This design was run with modified .lib files in place of the original ASAP7 PDK's. Gate delays, capacitances and power were changed (see the excerpt below), so these are not the results of the original ASAP7. The PDK's .lef, .gds and wire RC files are unchanged.

==> config.mk <==
export PLATFORM = asap7
export DESIGN_NAME = layer_scheduler
export DESIGN_NICKNAME = d
export VERILOG_FILES = /design/src/rtl/layer_scheduler_pkg.sv /design/src/rtl/sched_watchdog.sv /design/src/rtl/layer_scheduler.sv
export SDC_FILE = /design/constraint.sdc
export NUM_CORES = 1
export LEC_CHECK = 0
export CAP_MARGIN = 20
export CORE_ASPECT_RATIO = 1.25
export CORE_MARGIN = 2
export CORE_UTILIZATION = 40
export CORNER = TC
export CTS_CLUSTER_DIAMETER = 8
export DETAILED_ROUTE_END_ITERATION = 8
export DONT_BUFFER_PORTS = 1
export SLEW_MARGIN = 20
export SYNTH_ARGS = -nofsm -noshare
export SYNTH_HDL_FRONTEND = slang
export SYNTH_HIERARCHICAL = 1
export SYNTH_MINIMUM_KEEP_SIZE = 0
export SYNTH_SLANG_ARGS = --single-unit
export TC_NLDM_LIB_FILES = /design/modified/asap7sc7p5t_AO_RVT_TT_nldm_211120.lib /design/modified/asap7sc7p5t_INVBUF_RVT_TT_nldm_220122.lib /design/modified/asap7sc7p5t_OA_RVT_TT_nldm_211120.lib /design/modified/asap7sc7p5t_SIMPLE_RVT_TT_nldm_211120.lib /design/modified/asap7sc7p5t_SEQ_RVT_TT_nldm_220123.lib
==> constraint.sdc <==
# times in ps, capacitances in fF
create_clock -name i_clk -period 662 [get_ports i_clk]
set_input_delay 132.4 -clock i_clk [delete_from_list [all_inputs] [get_ports i_clk]]
set_output_delay 132.4 -clock i_clk [all_outputs]
set_load 2 [all_outputs]
==> src/rtl/layer_scheduler_pkg.sv <==
// Shared state encoding and bank constants for the BNN layer scheduler.
// Imported by the scheduler FSM and its watchdog.
package layer_scheduler_pkg;

    typedef enum logic [2:0] {
        ST_IDLE = 3'd0,
        ST_ARM  = 3'd1,
        ST_RUN  = 3'd2,
        ST_GAP  = 3'd3,
        ST_DONE = 3'd4
    } state_t;

    localparam int DEF_W_SEL_LEN = 2;
    localparam int DEF_X_SEL_LEN = 2;
    localparam int DEF_LAYER_LEN = 2;
    localparam int DEF_WDOG_LEN  = 16;

    localparam int X_BANK_PING = 0;
    localparam int X_BANK_PONG = 1;

    function automatic logic is_busy(input state_t s);
        return s inside {ST_ARM, ST_RUN, ST_GAP};
    endfunction

endpackage

==> src/rtl/sched_watchdog.sv <==
// RUN-phase watchdog for the layer scheduler.
// Flags expiry once a layer has spent 2**WDOG_LEN-1 cycles in RUN.
module sched_watchdog #(
    parameter int WDOG_LEN = 16
) (
    input  logic i_clk,
    input  logic i_rst,
    input  logic i_clear,
    input  logic i_inc,
    output logic o_expired
);

    logic [WDOG_LEN-1:0] r_count;

    // Count includes the current RUN cycle, so the entry clear preloads one.
    always_ff @(posedge i_clk or posedge i_rst) begin
        if (i_rst) begin
            r_count <= '0;
        end else if (i_clear) begin
            r_count <= WDOG_LEN'(1);
        end else if (i_inc) begin
            r_count <= r_count + WDOG_LEN'(1);
        end
    end

    assign o_expired = &r_count;

endmodule

==> src/rtl/layer_scheduler.sv <==
// Sequences compute_module through a multi-layer BNN pass,
// selecting W/X banks per layer with abort, watchdog and done/busy status.
module layer_scheduler
    import layer_scheduler_pkg::*;
#(
    parameter int W_SEL_LEN = DEF_W_SEL_LEN,
    parameter int X_SEL_LEN = DEF_X_SEL_LEN,
    parameter int LAYER_LEN = DEF_LAYER_LEN,
    parameter int WDOG_LEN  = DEF_WDOG_LEN
) (
    input  logic                 i_clk,
    input  logic                 i_rst,
    input  logic                 i_start,
    input  logic                 i_abort,
    input  logic [LAYER_LEN-1:0] i_num_layers,
    input  logic                 i_compute_finish,
    output logic                 o_en,
    output logic [W_SEL_LEN-1:0] o_w_sel,
    output logic [X_SEL_LEN-1:0] o_x_rd_sel,
    output logic [X_SEL_LEN-1:0] o_x_wr_sel,
    output logic [LAYER_LEN-1:0] o_layer_idx,
    output logic                 o_busy,
    output logic                 o_done,
    output logic                 o_timeout_err
);

    state_t               r_state;
    state_t               w_next;
    logic [LAYER_LEN-1:0] r_layer_idx;
    logic [LAYER_LEN-1:0] w_layer_next;
    logic [LAYER_LEN-1:0] r_num_layers;
    logic [LAYER_LEN-1:0] w_nl_next;
    logic                 r_en;
    logic                 r_busy;
    logic                 r_done;
    logic                 r_timeout_err;
    logic                 w_terr_next;
    logic                 w_wd_clear;
    logic                 w_wd_inc;
    logic                 w_expired;
    logic                 w_last;
    logic                 w_odd;

    sched_watchdog #(
        .WDOG_LEN (WDOG_LEN)
    ) u_wdog (
        .i_clk     (i_clk),
        .i_rst     (i_rst),
        .i_clear   (w_wd_clear),
        .i_inc     (w_wd_inc),
        .o_expired (w_expired)
    );

    assign w_last = (r_layer_idx == r_num_layers - LAYER_LEN'(1));

    always_comb begin
        w_next       = r_state;
        w_layer_next = r_layer_idx;
        w_nl_next    = r_num_layers;
        w_terr_next  = r_timeout_err;
        w_wd_clear   = 1'b0;
        w_wd_inc     = 1'b0;
        case (r_state)
            ST_IDLE: begin
                if (i_start && !i_abort) begin
                    w_nl_next    = i_num_layers;
                    w_terr_next  = 1'b0;
                    w_layer_next = '0;
                    w_next = (i_num_layers == '0) ? ST_DONE : ST_ARM;
                end
            end
            ST_ARM: begin
                w_wd_clear = 1'b1;
                w_next = i_abort ? ST_IDLE : ST_RUN;
            end
            ST_RUN: begin
                w_wd_inc = 1'b1;
                if (i_abort) begin
                    w_next = ST_IDLE;
                end else if (i_compute_finish) begin
                    w_next = w_last ? ST_DONE : ST_GAP;
                end else if (w_expired) begin
                    w_next      = ST_IDLE;
                    w_terr_next = 1'b1;
                end
            end
            ST_GAP: begin
                if (i_abort) begin
                    w_next = ST_IDLE;
                end else begin
                    w_layer_next = r_layer_idx + LAYER_LEN'(1);
                    w_next       = ST_ARM;
                end
            end
            ST_DONE: begin
                w_next = ST_IDLE;
            end
            default: begin
                w_next = ST_IDLE;
            end
        endcase
    end

    // Status flags are decoded from the next state so they register with it.
    always_ff @(posedge i_clk or posedge i_rst) begin
        if (i_rst) begin
            r_state       <= ST_IDLE;
            r_layer_idx   <= '0;
            r_num_layers  <= '0;
            r_timeout_err <= 1'b0;
            r_en          <= 1'b0;
            r_busy        <= 1'b0;
            r_done        <= 1'b0;
        end else begin
            r_state       <= w_next;
            r_layer_idx   <= w_layer_next;
            r_num_layers  <= w_nl_next;
            r_timeout_err <= w_terr_next;
            r_en          <= (w_next == ST_RUN);
            r_busy        <= is_busy(w_next);
            r_done        <= (w_next == ST_DONE);
        end
    end

    assign w_odd = r_layer_idx[0];

    assign o_en          = r_en;
    assign o_busy        = r_busy;
    assign o_done        = r_done;
    assign o_timeout_err = r_timeout_err;
    assign o_layer_idx   = r_layer_idx;
    assign o_w_sel       = W_SEL_LEN'(r_layer_idx);
    assign o_x_rd_sel    = w_odd ? X_SEL_LEN'(X_BANK_PONG)
                                 : X_SEL_LEN'(X_BANK_PING);
    assign o_x_wr_sel    = w_odd ? X_SEL_LEN'(X_BANK_PING)
                                 : X_SEL_LEN'(X_BANK_PONG);

endmodule

==> asap7_excerpts/config.mk <==
# Some lines of asap7/config.mk
# A value set with ?= is a default, which the design's own settings replace.
export DONT_USE_CELLS          = *x1p*_ASAP7* *xp*_ASAP7*
export DONT_USE_CELLS          += SDF* ICG*
export PLACE_DENSITY ?= 0.60
export MIN_ROUTING_LAYER       ?= M2
export MIN_CLK_ROUTING_LAYER   ?= M4
export MAX_ROUTING_LAYER       ?= M7
==> asap7_excerpts/tech.lef <==
# Some lines of asap7/lef/asap7_tech_1x_201209.lef
LAYER M1
  TYPE ROUTING ;
  DIRECTION VERTICAL ;
  PITCH 0.036 ;
  WIDTH 0.018 ;
END M1
LAYER M2
  TYPE ROUTING ;
  DIRECTION HORIZONTAL ;
  WIDTH 0.018 ;
  PITCH 0.045 0.036 ;
END M2
LAYER M3
  TYPE ROUTING ;
  DIRECTION VERTICAL ;
  PITCH 0.036 ;
  WIDTH 0.018 ;
END M3
LAYER M4
  TYPE ROUTING ;
  DIRECTION HORIZONTAL ;
  PITCH 0.048 ;
  WIDTH 0.024 ;
END M4
LAYER M5
  TYPE ROUTING ;
  DIRECTION VERTICAL ;
  PITCH 0.048 ;
  WIDTH 0.024 ;
END M5
LAYER M6
  TYPE ROUTING ;
  DIRECTION HORIZONTAL ;
  PITCH 0.064 ;
  WIDTH 0.032 ;
END M6
LAYER M7
  TYPE ROUTING ;
  DIRECTION VERTICAL ;
  PITCH 0.064 ;
  WIDTH 0.032 ;
  TYPE ROUTING ;
  DIRECTION VERTICAL ;
END M7
# Some lines of asap7/lef/asap7sc7p5t_28_R_1x_220121a.lef
SITE asap7sc7p5t
  CLASS CORE ;
  SIZE 0.054 BY 0.270 ;
END asap7sc7p5t
==> asap7_excerpts/setRC.tcl <==
# Some lines of asap7/setRC.tcl
# kohm/um and fF/um, for estimates until the routed wires are extracted.
set_layer_rc -layer M2 -resistance 4.62311E-02 -capacitance 1.84542E-01
set_layer_rc -layer M3 -resistance 3.63251E-02 -capacitance 1.53955E-01
set_layer_rc -layer M4 -resistance 2.03083E-02 -capacitance 1.89434E-01
set_layer_rc -layer M5 -resistance 1.93005E-02 -capacitance 1.71593E-01
set_layer_rc -layer M6 -resistance 1.18619E-02 -capacitance 1.76146E-01
set_layer_rc -layer M7 -resistance 1.25311E-02 -capacitance 1.47030E-01
set_wire_rc -signal -resistance 3.23151E-02 -capacitance 1.73323E-01
set_wire_rc -clock -resistance 5.13971E-02 -capacitance 1.44549E-01
==> asap7_excerpts/modified/cells.lib <==
/* modified .lib (not the original values) */
/* An excerpt, not the whole library; the values are the modified ones that the flow read. It holds,
   for a selection of cell families, the type with the most instances after synthesis. Some cells of
   the worst setup path after synthesis are included. Some of that path's arcs have their delay
   table, with only the index points near the path's slews and loads. Of an arc's conditions, only
   those that set its delay on the path are kept. The other tables are samples, cut to their first
   index points. Units and nominal conditions, the same in each file, are given once. Everything
   else is left out. */
/* /design/modified/asap7sc7p5t_AO_RVT_TT_nldm_211120.lib (modified) */
library (asap7sc7p5t_AO_RVT_TT_nldm_211120) {
  delay_model : table_lookup;
  capacitive_load_unit (1,ff);
  leakage_power_unit : "1pW";
  time_unit : "1ps";
  voltage_unit : "1V";
  input_threshold_pct_fall : 50;
  input_threshold_pct_rise : 50;
  nom_voltage : 0.7;
  output_threshold_pct_fall : 50;
  output_threshold_pct_rise : 50;
  slew_lower_threshold_pct_fall : 10;
  slew_lower_threshold_pct_rise : 10;
  slew_upper_threshold_pct_fall : 90;
  slew_upper_threshold_pct_rise : 90;
  lu_table_template (delay_template_7x7_x1) {
    variable_1 : input_net_transition;
    variable_2 : total_output_net_capacitance;
  }
  cell (AO21x1_ASAP7_75t_R) {
    area : 0.08748;
    leakage_power () {
      value : 99.4931;
    }
    pin (Y) {
      direction : output;
      function : "(A1 * A2) + (B)";
      timing () {
        related_pin : "B";
        timing_sense : positive_unate;
        timing_type : combinational;
        when : "(!A1 * A2)";
        cell_fall (delay_template_7x7_x1) {
          index_1 ("5, 10, 20");
          index_2 ("0.72, 1.44");
          values ( \
            "10.8212, 12.4078", \
            "11.4704, 13.0571", \
            "12.801, 14.3773" \
          );
        }
      }
    }
    pin (A1) {
      direction : input;
      capacitance : 0.45038;
    }
    pin (A2) {
      direction : input;
      capacitance : 0.461716;
    }
    pin (B) {
      direction : input;
      capacitance : 0.462297;
    }
  }
}
/* /design/modified/asap7sc7p5t_INVBUF_RVT_TT_nldm_220122.lib (modified) */
library (asap7sc7p5t_INVBUF_RVT_TT_nldm_211120) {
  lu_table_template (delay_template_7x7_x1) {
    variable_1 : input_net_transition;
    variable_2 : total_output_net_capacitance;
  }
  power_lut_template (power_template_7x7_x1) {
    variable_1 : input_transition_time;
    variable_2 : total_output_net_capacitance;
  }
  cell (BUFx2_ASAP7_75t_R) {
    area : 0.0729;
    leakage_power () {
      value : 126.876;
    }
    pin (Y) {
      direction : output;
      function : "A";
    }
    pin (A) {
      direction : input;
      capacitance : 0.496879;
    }
  }
  cell (BUFx6f_ASAP7_75t_R) {
    area : 0.1458;
    pin (Y) {
      direction : output;
      function : "A";
      timing () {
        related_pin : "A";
        timing_sense : positive_unate;
        timing_type : combinational;
        cell_fall (delay_template_7x7_x1) {
          index_1 ("5, 10, 20");
          index_2 ("2.88, 5.76, 11.52");
          values ( \
            "14.2702, 16.2939, 19.6777", \
            "15.9172, 17.9426, 21.3332", \
            "19.1344, 21.131, 24.522" \
          );
        }
      }
    }
    pin (A) {
      direction : input;
      capacitance : 1.11867;
    }
  }
  cell (INVx1_ASAP7_75t_R) {
    area : 0.04374;
    leakage_power () {
      value : 47.0661;
    }
    pin (Y) {
      direction : output;
      function : "!A";
      internal_power () {
        related_pin : "A";
        rise_power (power_template_7x7_x1) {
          index_1 ("5, 10, 20");
          index_2 ("0.72, 1.44");
          values ( \
            "0.0887505, 0.0910726", \
            "0.084853, 0.0870437", \
            "0.0834864, 0.0848713" \
          );
        }
      }
    }
    pin (A) {
      direction : input;
      capacitance : 0.619928;
    }
  }
  cell (INVx2_ASAP7_75t_R) {
    area : 0.05832;
    pin (Y) {
      direction : output;
      function : "!A";
      timing () {
        related_pin : "A";
        timing_sense : negative_unate;
        timing_type : combinational;
        cell_rise (delay_template_7x7_x1) {
          index_1 ("10, 20");
          index_2 ("1.44, 2.88");
          values ( \
            "5.1332, 6.93619", \
            "6.86383, 9.1879" \
          );
        }
      }
    }
    pin (A) {
      direction : input;
      capacitance : 1.19281;
    }
  }
}
/* /design/modified/asap7sc7p5t_OA_RVT_TT_nldm_211120.lib (modified) */
library (asap7sc7p5t_OA_RVT_TT_nldm_211120) {
  lu_table_template (delay_template_7x7_x1) {
    variable_1 : input_net_transition;
    variable_2 : total_output_net_capacitance;
  }
  cell (OA21x2_ASAP7_75t_R) {
    area : 0.10206;
    leakage_power () {
      value : 199.161;
    }
    pin (Y) {
      direction : output;
      function : "(A1 * B) + (A2 * B)";
      timing () {
        related_pin : "A2";
        timing_sense : positive_unate;
        timing_type : combinational;
        cell_fall (delay_template_7x7_x1) {
          index_1 ("5, 10");
          index_2 ("1.44, 2.88");
          values ( \
            "12.5873, 14.4175", \
            "13.3098, 15.146" \
          );
        }
      }
    }
    pin (A1) {
      direction : input;
      capacitance : 0.676714;
    }
    pin (A2) {
      direction : input;
      capacitance : 0.713567;
    }
    pin (B) {
      direction : input;
      capacitance : 0.698638;
    }
  }
}
/* /design/modified/asap7sc7p5t_SIMPLE_RVT_TT_nldm_211120.lib (modified) */
library (asap7sc7p5t_SIMPLE_RVT_TT_nldm_211120) {
  lu_table_template (delay_template_7x7_x1) {
    variable_1 : input_net_transition;
    variable_2 : total_output_net_capacitance;
  }
  power_lut_template (power_template_7x7_x1) {
    variable_1 : input_transition_time;
    variable_2 : total_output_net_capacitance;
  }
  cell (AND3x1_ASAP7_75t_R) {
    area : 0.08748;
    leakage_power () {
      value : 79.6004;
    }
    pin (Y) {
      direction : output;
      function : "(A * B * C)";
      internal_power () {
        related_pin : "C";
        rise_power (power_template_7x7_x1) {
          index_1 ("5, 10, 20");
          index_2 ("0.72, 1.44, 2.88");
          values ( \
            "0.0826888, 0.0862958, 0.0901727", \
            "0.0799697, 0.0834114, 0.0873115", \
            "0.075961, 0.0790836, 0.0810209" \
          );
        }
      }
    }
    pin (A) {
      direction : input;
      capacitance : 0.684116;
    }
    pin (B) {
      direction : input;
      capacitance : 0.641497;
    }
    pin (C) {
      direction : input;
      capacitance : 0.640656;
    }
  }
  cell (AND5x1_ASAP7_75t_R) {
    area : 0.11664;
    pin (Y) {
      direction : output;
      function : "(A * B * C * D * E)";
      timing () {
        related_pin : "E";
        timing_sense : positive_unate;
        timing_type : combinational;
        cell_fall (delay_template_7x7_x1) {
          index_1 ("5, 10, 20");
          index_2 ("5.76, 11.52");
          values ( \
            "24.9712, 36.8809", \
            "26.0642, 37.9847", \
            "28.4279, 40.3493" \
          );
        }
      }
    }
    pin (A) {
      direction : input;
      capacitance : 0.597927;
    }
    pin (B) {
      direction : input;
      capacitance : 0.542488;
    }
    pin (C) {
      direction : input;
      capacitance : 0.541411;
    }
    pin (D) {
      direction : input;
      capacitance : 0.543081;
    }
    pin (E) {
      direction : input;
      capacitance : 0.585828;
    }
  }
  cell (NAND2x1_ASAP7_75t_R) {
    area : 0.08748;
    leakage_power () {
      value : 116.781;
    }
    pin (Y) {
      direction : output;
      function : "(!A) + (!B)";
      timing () {
        related_pin : "A";
        timing_sense : negative_unate;
        timing_type : combinational;
        cell_rise (delay_template_7x7_x1) {
          index_1 ("5, 10, 20");
          index_2 ("0.72, 1.44, 2.88");
          values ( \
            "6.22626, 8.00478, 11.4737", \
            "7.2555, 9.0924, 12.5497", \
            "9.45042, 11.2527, 14.7529" \
          );
        }
      }
    }
    pin (A) {
      direction : input;
      capacitance : 0.81195;
    }
    pin (B) {
      direction : input;
      capacitance : 0.812071;
    }
  }
  cell (NOR2x1_ASAP7_75t_R) {
    area : 0.08748;
    leakage_power () {
      value : 105.861;
    }
    pin (Y) {
      direction : output;
      function : "(!A * !B)";
      timing () {
        related_pin : "A";
        timing_sense : negative_unate;
        timing_type : combinational;
        cell_rise (delay_template_7x7_x1) {
          index_1 ("5, 10, 20");
          index_2 ("0.72, 1.44, 2.88");
          values ( \
            "6.2674, 8.16202, 11.8945", \
            "7.28277, 9.19235, 12.9442", \
            "8.89489, 11.0198, 14.7917" \
          );
        }
      }
    }
    pin (A) {
      direction : input;
      capacitance : 1.16158;
    }
    pin (B) {
      direction : input;
      capacitance : 1.17993;
    }
  }
  cell (OR3x1_ASAP7_75t_R) {
    area : 0.08748;
    leakage_power () {
      value : 93.8472;
    }
    pin (Y) {
      direction : output;
      function : "(A) + (B) + (C)";
    }
    pin (A) {
      direction : input;
      capacitance : 0.603339;
    }
    pin (B) {
      direction : input;
      capacitance : 0.564123;
    }
    pin (C) {
      direction : input;
      capacitance : 0.564415;
    }
  }
  cell (OR5x1_ASAP7_75t_R) {
    area : 0.11664;
    pin (Y) {
      direction : output;
      function : "(A) + (B) + (C) + (D) + (E)";
      timing () {
        related_pin : "D";
        timing_sense : positive_unate;
        timing_type : combinational;
        cell_fall (delay_template_7x7_x1) {
          index_1 ("40, 80");
          index_2 ("2.88, 5.76");
          values ( \
            "55.6095, 66.0458", \
            "60.6646, 71.2174" \
          );
        }
      }
    }
    pin (A) {
      direction : input;
      capacitance : 0.526994;
    }
    pin (B) {
      direction : input;
      capacitance : 0.47906;
    }
    pin (C) {
      direction : input;
      capacitance : 0.477366;
    }
    pin (D) {
      direction : input;
      capacitance : 0.478009;
    }
    pin (E) {
      direction : input;
      capacitance : 0.516063;
    }
  }
  cell (TIEHIx1_ASAP7_75t_R) {
    area : 0.04374;
    leakage_power () {
      value : 0.648856;
    }
    pin (H) {
      direction : output;
      function : "1";
    }
  }
  cell (XOR2x2_ASAP7_75t_R) {
    area : 0.16038;
    leakage_power () {
      value : 191.436;
    }
    pin (Y) {
      direction : output;
      function : "(A * !B) + (!A * B)";
      timing () {
        related_pin : "A";
        timing_sense : positive_unate;
        timing_type : combinational;
        when : "!B";
        cell_rise (delay_template_7x7_x1) {
          index_1 ("5, 10");
          index_2 ("1.44, 2.88, 5.76");
          values ( \
            "12.9905, 15.1936, 18.9694", \
            "13.6708, 15.8724, 19.6481" \
          );
        }
      }
    }
    pin (A) {
      direction : input;
      capacitance : 0.985296;
    }
    pin (B) {
      direction : input;
      capacitance : 1.04007;
    }
  }
}
/* /design/modified/asap7sc7p5t_SEQ_RVT_TT_nldm_220123.lib (modified) */
library (asap7sc7p5t_SEQ_RVT_TT_nldm_220123) {
  lu_table_template (delay_template_7x7) {
    variable_1 : input_net_transition;
    variable_2 : total_output_net_capacitance;
  }
  power_lut_template (passive_power_template_7x1) {
    variable_1 : input_transition_time;
  }
  cell (DFFASRHQNx1_ASAP7_75t_R) {
    area : 0.37908;
    leakage_power () {
      value : 268.356;
    }
    pin (QN) {
      direction : output;
      function : "IQN";
      timing () {
        related_pin : "CLK";
        timing_sense : non_unate;
        timing_type : rising_edge;
        cell_fall (delay_template_7x7) {
          index_1 ("5, 10, 20");
          index_2 ("2.88, 5.76, 11.52");
          values ( \
            "65.8718, 79.0324, 100.215", \
            "67.5665, 80.727, 101.914", \
            "70.8601, 84.0229, 105.212" \
          );
        }
      }
    }
    pin (CLK) {
      direction : input;
      capacitance : 0.578624;
      internal_power () {
        when : "(!D * !RESETN * !SETN * !QN)";
        rise_power (passive_power_template_7x1) {
          index_1 ("5, 10, 20");
          values ( \
            "0.208271, 0.206004, 0.202198" \
          );
        }
      }
    }
    pin (D) {
      direction : input;
      capacitance : 0.702099;
    }
    pin (RESETN) {
      direction : input;
      capacitance : 0.924737;
    }
    pin (SETN) {
      direction : input;
      capacitance : 1.34931;
    }
    ff (IQN,IQNN) {
      clear : "!SETN";
      clocked_on : "CLK";
      next_state : "!D";
      preset : "!RESETN";
    }
  }
}
# results with the modified .lib
Word-level counts from Yosys, hierarchy flattened

Cells that the tools add are included.

Bits in registers: 27
Output and inout port bits: 12
Input bits: 7
Logic and storage cells: 59

Eq/ne operators: 13
Reduce and logical (&&, ||, !) cells: 12
Multiplexer cells: 23
$add $sub $neg: 3

Operators with widths:

| kind                  | count |
|---|---|
| $mux 16               | 2 |
| $mux 3                | 6 |
| $add 16x1->16 const B | 1 |
| $reduce_and 16->1     | 1 |
| $eq 3x2->1 const B    | 4 |
| $pmux 3 s4            | 1 |
| $mux 1                | 9 |
| $ne 2x2->1 const B    | 4 |
| $eq 3x1->1 const B    | 2 |
| $mux 2                | 3 |
| $reduce_bool 2->1     | 3 |
| $reduce_and 5->1      | 1 |
| $pmux 2 s2            | 1 |
| $eq 3x3->1 const B    | 1 |
| $logic_not 3->1       | 1 |
| $reduce_and 3->1      | 1 |
| $reduce_bool 3->1     | 1 |
| $add 2x1->2 const B   | 1 |
| $eq 2x2->1            | 1 |
| $logic_not 2->1       | 1 |
| $ne 2x1->1 const B    | 1 |
| $pmux 1 s2            | 1 |
| $reduce_and 2->1      | 1 |
| $sub 2x1->2 const B   | 1 |
| 2 further kinds       | 2 |

Longest topological paths before layout

Depth after elaboration: 8
Gate-level depth with buffers: 11
Mapped depth without buffers: 9

Hierarchy

Netlist, hierarchy kept.

By module, submodules not included:

| module          | cells each | area each (µm²) | sequential area each (µm²) | times used |
|---|---|---|---|---|
| sched_watchdog  | 90         | 13.180          | 6.065                      | 1 |
| layer_scheduler | 70         | 8.821           | 3.791                      | 1 |

Least setup slack after synthesis

No wires, ideal clock.

Path kind: reg-to-reg
Start point: register u_wdog.r_count[11]
End point: register r_busy (netlist: o_busy)
Cell stages (with the launch flop): 11
Data required time: 654.0 ps
Buffers on the path: 1
Data arrival time: 280.3 ps
Clock period less this slack: 288.2 ps
Library setup time: 8.0 ps
Setup slack: 373.8 ps
Path through: DFFASRHQNx1 OR5x1 OR3x2 OR4x1 INVx2 INVx1 AND5x1 OA21x2 AO21x1 BUFx6f OR2x6

Longest elaborated chain between the ends: 7
Elaborated cells between the ends (all ways): 9
Classes of those cells: 3 x eq/ne; 4 x mux; 2 x reduce/logical

Ends and longest elaborated chain:

| what                                     | line                      | RTL |
|---|---|---|
| start, declared                          | sched_watchdog.sv:13      | `logic [WDOG_LEN-1:0] r_count;` |
| start signal, assigned                   | sched_watchdog.sv:22      | `r_count <= r_count + WDOG_LEN'(1);` |
| $reduce_and 16->1 *                      | sched_watchdog.sv:26      | `assign o_expired = &r_count;` |
| via w_expired                            | layer_scheduler.sv:40     | `logic w_expired;` |
| $mux 3 *                                 | layer_scheduler.sv:82     | `end else if (w_expired) begin` |
| $mux 3 *                                 | layer_scheduler.sv:80     | `end else if (i_compute_finish) begin` |
| $mux 3 *                                 | layer_scheduler.sv:78     | `if (i_abort) begin` |
| $pmux 3 s4 *                             | layer_scheduler.sv:63     | `case (r_state)` |
| via w_next[1]                            | layer_scheduler.sv:28     | `state_t w_next;` |
| $eq 3x1->1 or $eq 3x2->1 (tied branches) | layer_scheduler_pkg.sv:22 | `return s inside {ST_ARM, ST_RUN, ST_GAP};` |
| $reduce_bool 3->1 *                      | layer_scheduler_pkg.sv:22 |  |
| end signal, assigned                     | layer_scheduler.sv:120    | `r_busy <= is_busy(w_next);` |
| end, declared                            | layer_scheduler.sv:34     | `logic r_busy;` |

Mark *: on every way through the listed nets, which the timed path passes. The rest lies on a longest branch.
A chain may end at the register's enable or synchronous reset.

Worst setup path in the final report

Start point: register r_layer_idx[0] (netlist: o_layer_idx[0])
End point: output o_layer_idx[0]

RTL lines:

| what                   | line                   | RTL |
|---|---|---|
| start, declared        | layer_scheduler.sv:29  | `logic [LAYER_LEN-1:0] r_layer_idx;` |
| start signal, assigned | layer_scheduler.sv:116 | `r_layer_idx <= w_layer_next;` |
| end, declared          | layer_scheduler.sv:21  | `output logic [LAYER_LEN-1:0] o_layer_idx,` |

No word-level cell between the ends.

Use of the excerpt's cells after synthesis

Cells by type:

| library cell                  | count | total area (µm²) |
|---|---|---|
| DFFASRHQNx1                   | 26    | 9.856 |
| INVx1                         | 24    | 1.050 |
| AND3x1                        | 11    | 0.962 |
| OR3x1                         | 10    | 0.875 |
| NOR2x1                        | 9     | 0.787 |
| AO21x1                        | 8     | 0.700 |
| BUFx2                         | 8     | 0.583 |
| AND5x1                        | 6     | 0.700 |
| OA21x2                        | 6     | 0.612 |
| NAND2x1                       | 6     | 0.525 |
| XOR2x2                        | 4     | 0.642 |
| BUFx6f                        | 3     | 0.437 |
| OR5x1                         | 2     | 0.233 |
| INVx2                         | 2     | 0.117 |
| TIEHIx1                       | 2     | 0.087 |
| types not in the excerpt (18) | 33    | 3.835 |
| total                         | 160   | 22.001 |

Cell delays on the worst setup path before layout

No wires, ideal clock.

Path kind: reg-to-reg
Clock arrival at the launching flip-flop: 0.0 ps

Arcs:

| library cell | timing arc | edges        | slew at the input (ps) | output load (fF) | cell delay (ps) | arrival at the output (ps) |
|---|---|---|---|---|---|---|
| DFFASRHQNx1  | CLK -> QN  | rise -> fall | 0.0                    | 3.77             | 68.2            | 68.2 |
| OR5x1        | D -> Y     | fall -> fall | 42.9                   | 2.94             | 56.2            | 124.4 |
| OR3x2        | B -> Y     | fall -> fall | 28.3                   | 2.30             | 37.2            | 161.6 |
| OR4x1        | D -> Y     | fall -> fall | 15.6                   | 1.19             | 36.4            | 198.1 |
| INVx2        | A -> Y     | fall -> rise | 15.5                   | 0.96             | 5.4             | 203.4 |
| INVx1        | A -> Y     | rise -> fall | 5.5                    | 0.57             | 3.5             | 207.0 |
| AND5x1       | E -> Y     | fall -> fall | 3.7                    | 0.71             | 14.3            | 221.2 |
| OA21x2       | A2 -> Y    | fall -> fall | 5.8                    | 1.16             | 12.4            | 233.6 |
| AO21x1       | B -> Y     | fall -> fall | 5.5                    | 1.12             | 11.8            | 245.3 |
| BUFx6f       | A -> Y     | fall -> fall | 6.5                    | 1.72             | 13.9            | 259.3 |
| OR2x6        | B -> Y     | fall -> fall | 6.0                    | 0.70             | 21.0            | 280.3 |

Data arrival time: 280.3 ps
Data required time: 654.0 ps
Setup slack: 373.8 ps

# results with the modified .lib
==> flow_metrics.tcl <==
set metrics [dict create \
    post_synth.cell_area_avg_um2 0.138 \
    yosysTopAreaCell "DFFASRHQNx1" \
    status "complete, no violations" \
    netlist.area_leader.share 0.448 \
    finalSetupTns_ps 0 \
    hp-class "reg2reg" \
    crit_chain "INVx2" \
    hpwl_um 299 \
    worst_ep_required_time_ps 530 \
    crit_path_start_kind "flop" \
    leakagePower_nw 14.0 \
    fillers 282 \
    clock_skew_ps 5.89 \
    fp.dieArea_um2 131 \
    globalplace.congestion 0.529 \
    holdBufCountCts 0 \
    yosys_warnings 33 \
    m4RoutedLength_um 22 \
    placedCellCount 232 \
    max-slew-margin-rel 0.678 \
    crit_family "flip-flops" \
    overflow 0 \
    layout_common_cells "26 x DFFASRHQNx1, 26 x TIEHIx1, 24 x INVx1" \
    routedWlPerCell_um 1.60 \
    post-route-drc-count 0 \
    powerDensity_mw_per_mm2 3650 \
    seq_area_frac_synth 0.448 \
    grt_pass1_wl_um 624 \
    post-cts-setup-buffers 0 \
    worstSkewPairLatency_ps 48 \
    dr_wl_m3_um 195 \
    setup_violations 0 \
    core-area_um2 52.9 \
    wirelength_m2_um 140 \
    rows 30 \
    fmax_mhz 3360 \
    path_clk_slew_ps 47 \
    drt_iter0_drc 38 \
    area_delta_synth_final_pct 9.41 \
    n_antenna_cell 0 \
    seq_power_share 0.412 \
    swShare 0.449 \
    die_w_um 10.6 \
    port_buffers 0 \
    boundaryPins 19 \
    drv_slew 0 \
    ys_ff_latch 26 \
    max_cap_viol_count 0 \
    intPower_uw 48.4 \
    cts_resized 0 \
    finalPower_uw 87.9 \
    cp.arrival_ps 165 \
    peakVddDrop_mv 0.911 \
    htreeDepth 1 \
    utilization 0.455 \
    numCtsBuffers 3 \
    grt_max_degree 17 \
    path_class "reg2out" \
    stdcell_count 236 \
    first_global_vias 1329 \
    rsz0062_at_grt "no" \
    routed_wl_um 378 \
    nets 184 \
    drt_pass1_iterations 2 \
    period_minus_slack_ps 298 \
    cts_tree "done" \
    p_comb_frac 0.307 \
    cp_num_buf_inv 1 \
    start_util 0.416 \
    dieHeight_um 12.3 \
    r2r_slack_ps 375 \
    cts-root-buf "BUFx2" \
    critPathCaptureType "output port" \
    yosysUniqueCellTypes 33 \
    finalHoldViolCount 0 \
    clkPwrFrac 0.281 \
    drive_gt1_frac 0.176 \
    tightest_slew_ps 103 \
    post_drt_via_cell_ratio 6.04 \
    cts_sinks 26 \
    synthTopCellsByArea "DFFASRHQNx1 45%, INVx1 4.8%, AND3x1 4.4%" \
    switchingPower_uw 39.5 \
    synthesis.area_um2 22.0 \
    via_count 1425 \
    ant_nets 0 \
    clockBufferDepth 2 \
    syn_inst 160 \
    slowest_delay_ps 93 \
    cp_slowest_cell "DFFASRHQNx1" \
    gr-usage-all-layers 0.0364 \
    fin_crit_sh 0.450 \
    cp_max_fo 6 \
]
## routing by layer
metal  vias up  part of all wire  global-route usage
M7           -                 0                   0
M6           0                 0                   0
M5           0             0.050              0.0116
M4          15             0.058              0.0106
M3          55              0.52              0.0785
M2         819              0.37              0.0755
M1         536                 -                   -
## synth_stat cells
cell type,count
OR5x1,2
TIEHIx1,2
TIELOx1,1
OR3x2,1
INVx2,2
AND3x2,1
OR3x1,10
OA21x2,6
XNOR2x2,1
OR2x6,1
AND2x2,4
AO31x2,2
OA33x2,1
BUFx6f,3
AO21x1,8
NAND2x1,6
AND5x1,6
OR2x2,3
AO32x1,1
BUFx2,8
AOI21x1,1
OR4x1,5
DFFASRHQNx1,26
XOR2x2,4
INVx1,24
OA211x2,1
OAI21x1,5
NOR2x1,9
NOR3x1,1
AND4x1,1
BUFx3,2
OAI22x1,1
AND3x1,11
## kinds of logic (layout without fill, tap and decap cells)
group,after synthesis,in the layout,synth area share
simple gates,61,61,0.266
buf+inv,39,30,0.107
compound gates,26,26,0.137
flops,26,26,0.448
xor+xnor,5,5,0.0364
other cells,3,28,0.00596
## worst paths after layout
check                                                     from  cells past startpoint                            end
worst min register to register     r_num_layers[1]$_DFFE_PP0P_                      2    r_num_layers[1]$_DFFE_PP0P_
worst max-delay path                o_layer_idx[0]$_DFFE_PP0P_                      1                 o_layer_idx[0]
max in group asynchronous                                i_rst                      1  u_wdog/r_count[7]$_DFFE_PP0P_
worst max register to register  u_wdog/r_count[11]$_DFFE_PP0P_                      9               o_busy$_DFF_PP0_
worst min-delay path               r_num_layers[1]$_DFFE_PP0P_                      2    r_num_layers[1]$_DFFE_PP0P_
min in group asynchronous                                i_rst                      1                 o_en$_DFF_PP0_
## stage by stage
| stage | setup slack [ps] | hold WS [ps] | area, µm² |
|---|---|---|---|
| finish | 364 | 55.8 | 24.1 |
| global route | 356 | 57.0 | 24.1 |
| CTS | 362 | 55.9 | 24.1 |
| detailed placement | 378 | 59.6 | 23.6 |
| global placement | 381 | 59.4 | 23.6 |
| floorplan | 374 | 57.4 | 23.1 |
## sequential cells by signal, indices dropped and copies added, names as in the netlist
name / flops
o_en: 1
o_busy: 1
u_wdog/r_count: 16
o_timeout_err: 1
r_state: 3
o_layer_idx: 2
r_num_layers: 2
## area by class of cell
class	count	area [µm²]	area share
Clock buffer	4	0.423	0.0176
Inverter	26	1.17	0.0485
Multi-Input combinational cell	92	9.65	0.401
Sequential cell	26	9.86	0.409
Tap cell	60	1.75	0.0727
Tie cell	28	1.22	0.0509
## power groups by stage
stage               logic, mW  registers (mW)  clock network [mW]
floorplan              0.0277          0.0359                   0
global route           0.0287          0.0368              0.0262
finish                 0.0270          0.0362              0.0247
CTS                    0.0271          0.0362              0.0252
detailed placement     0.0271          0.0372                   0
global placement       0.0269          0.0370                   0
No activity file was read; power rests on OpenSTA's default activity.
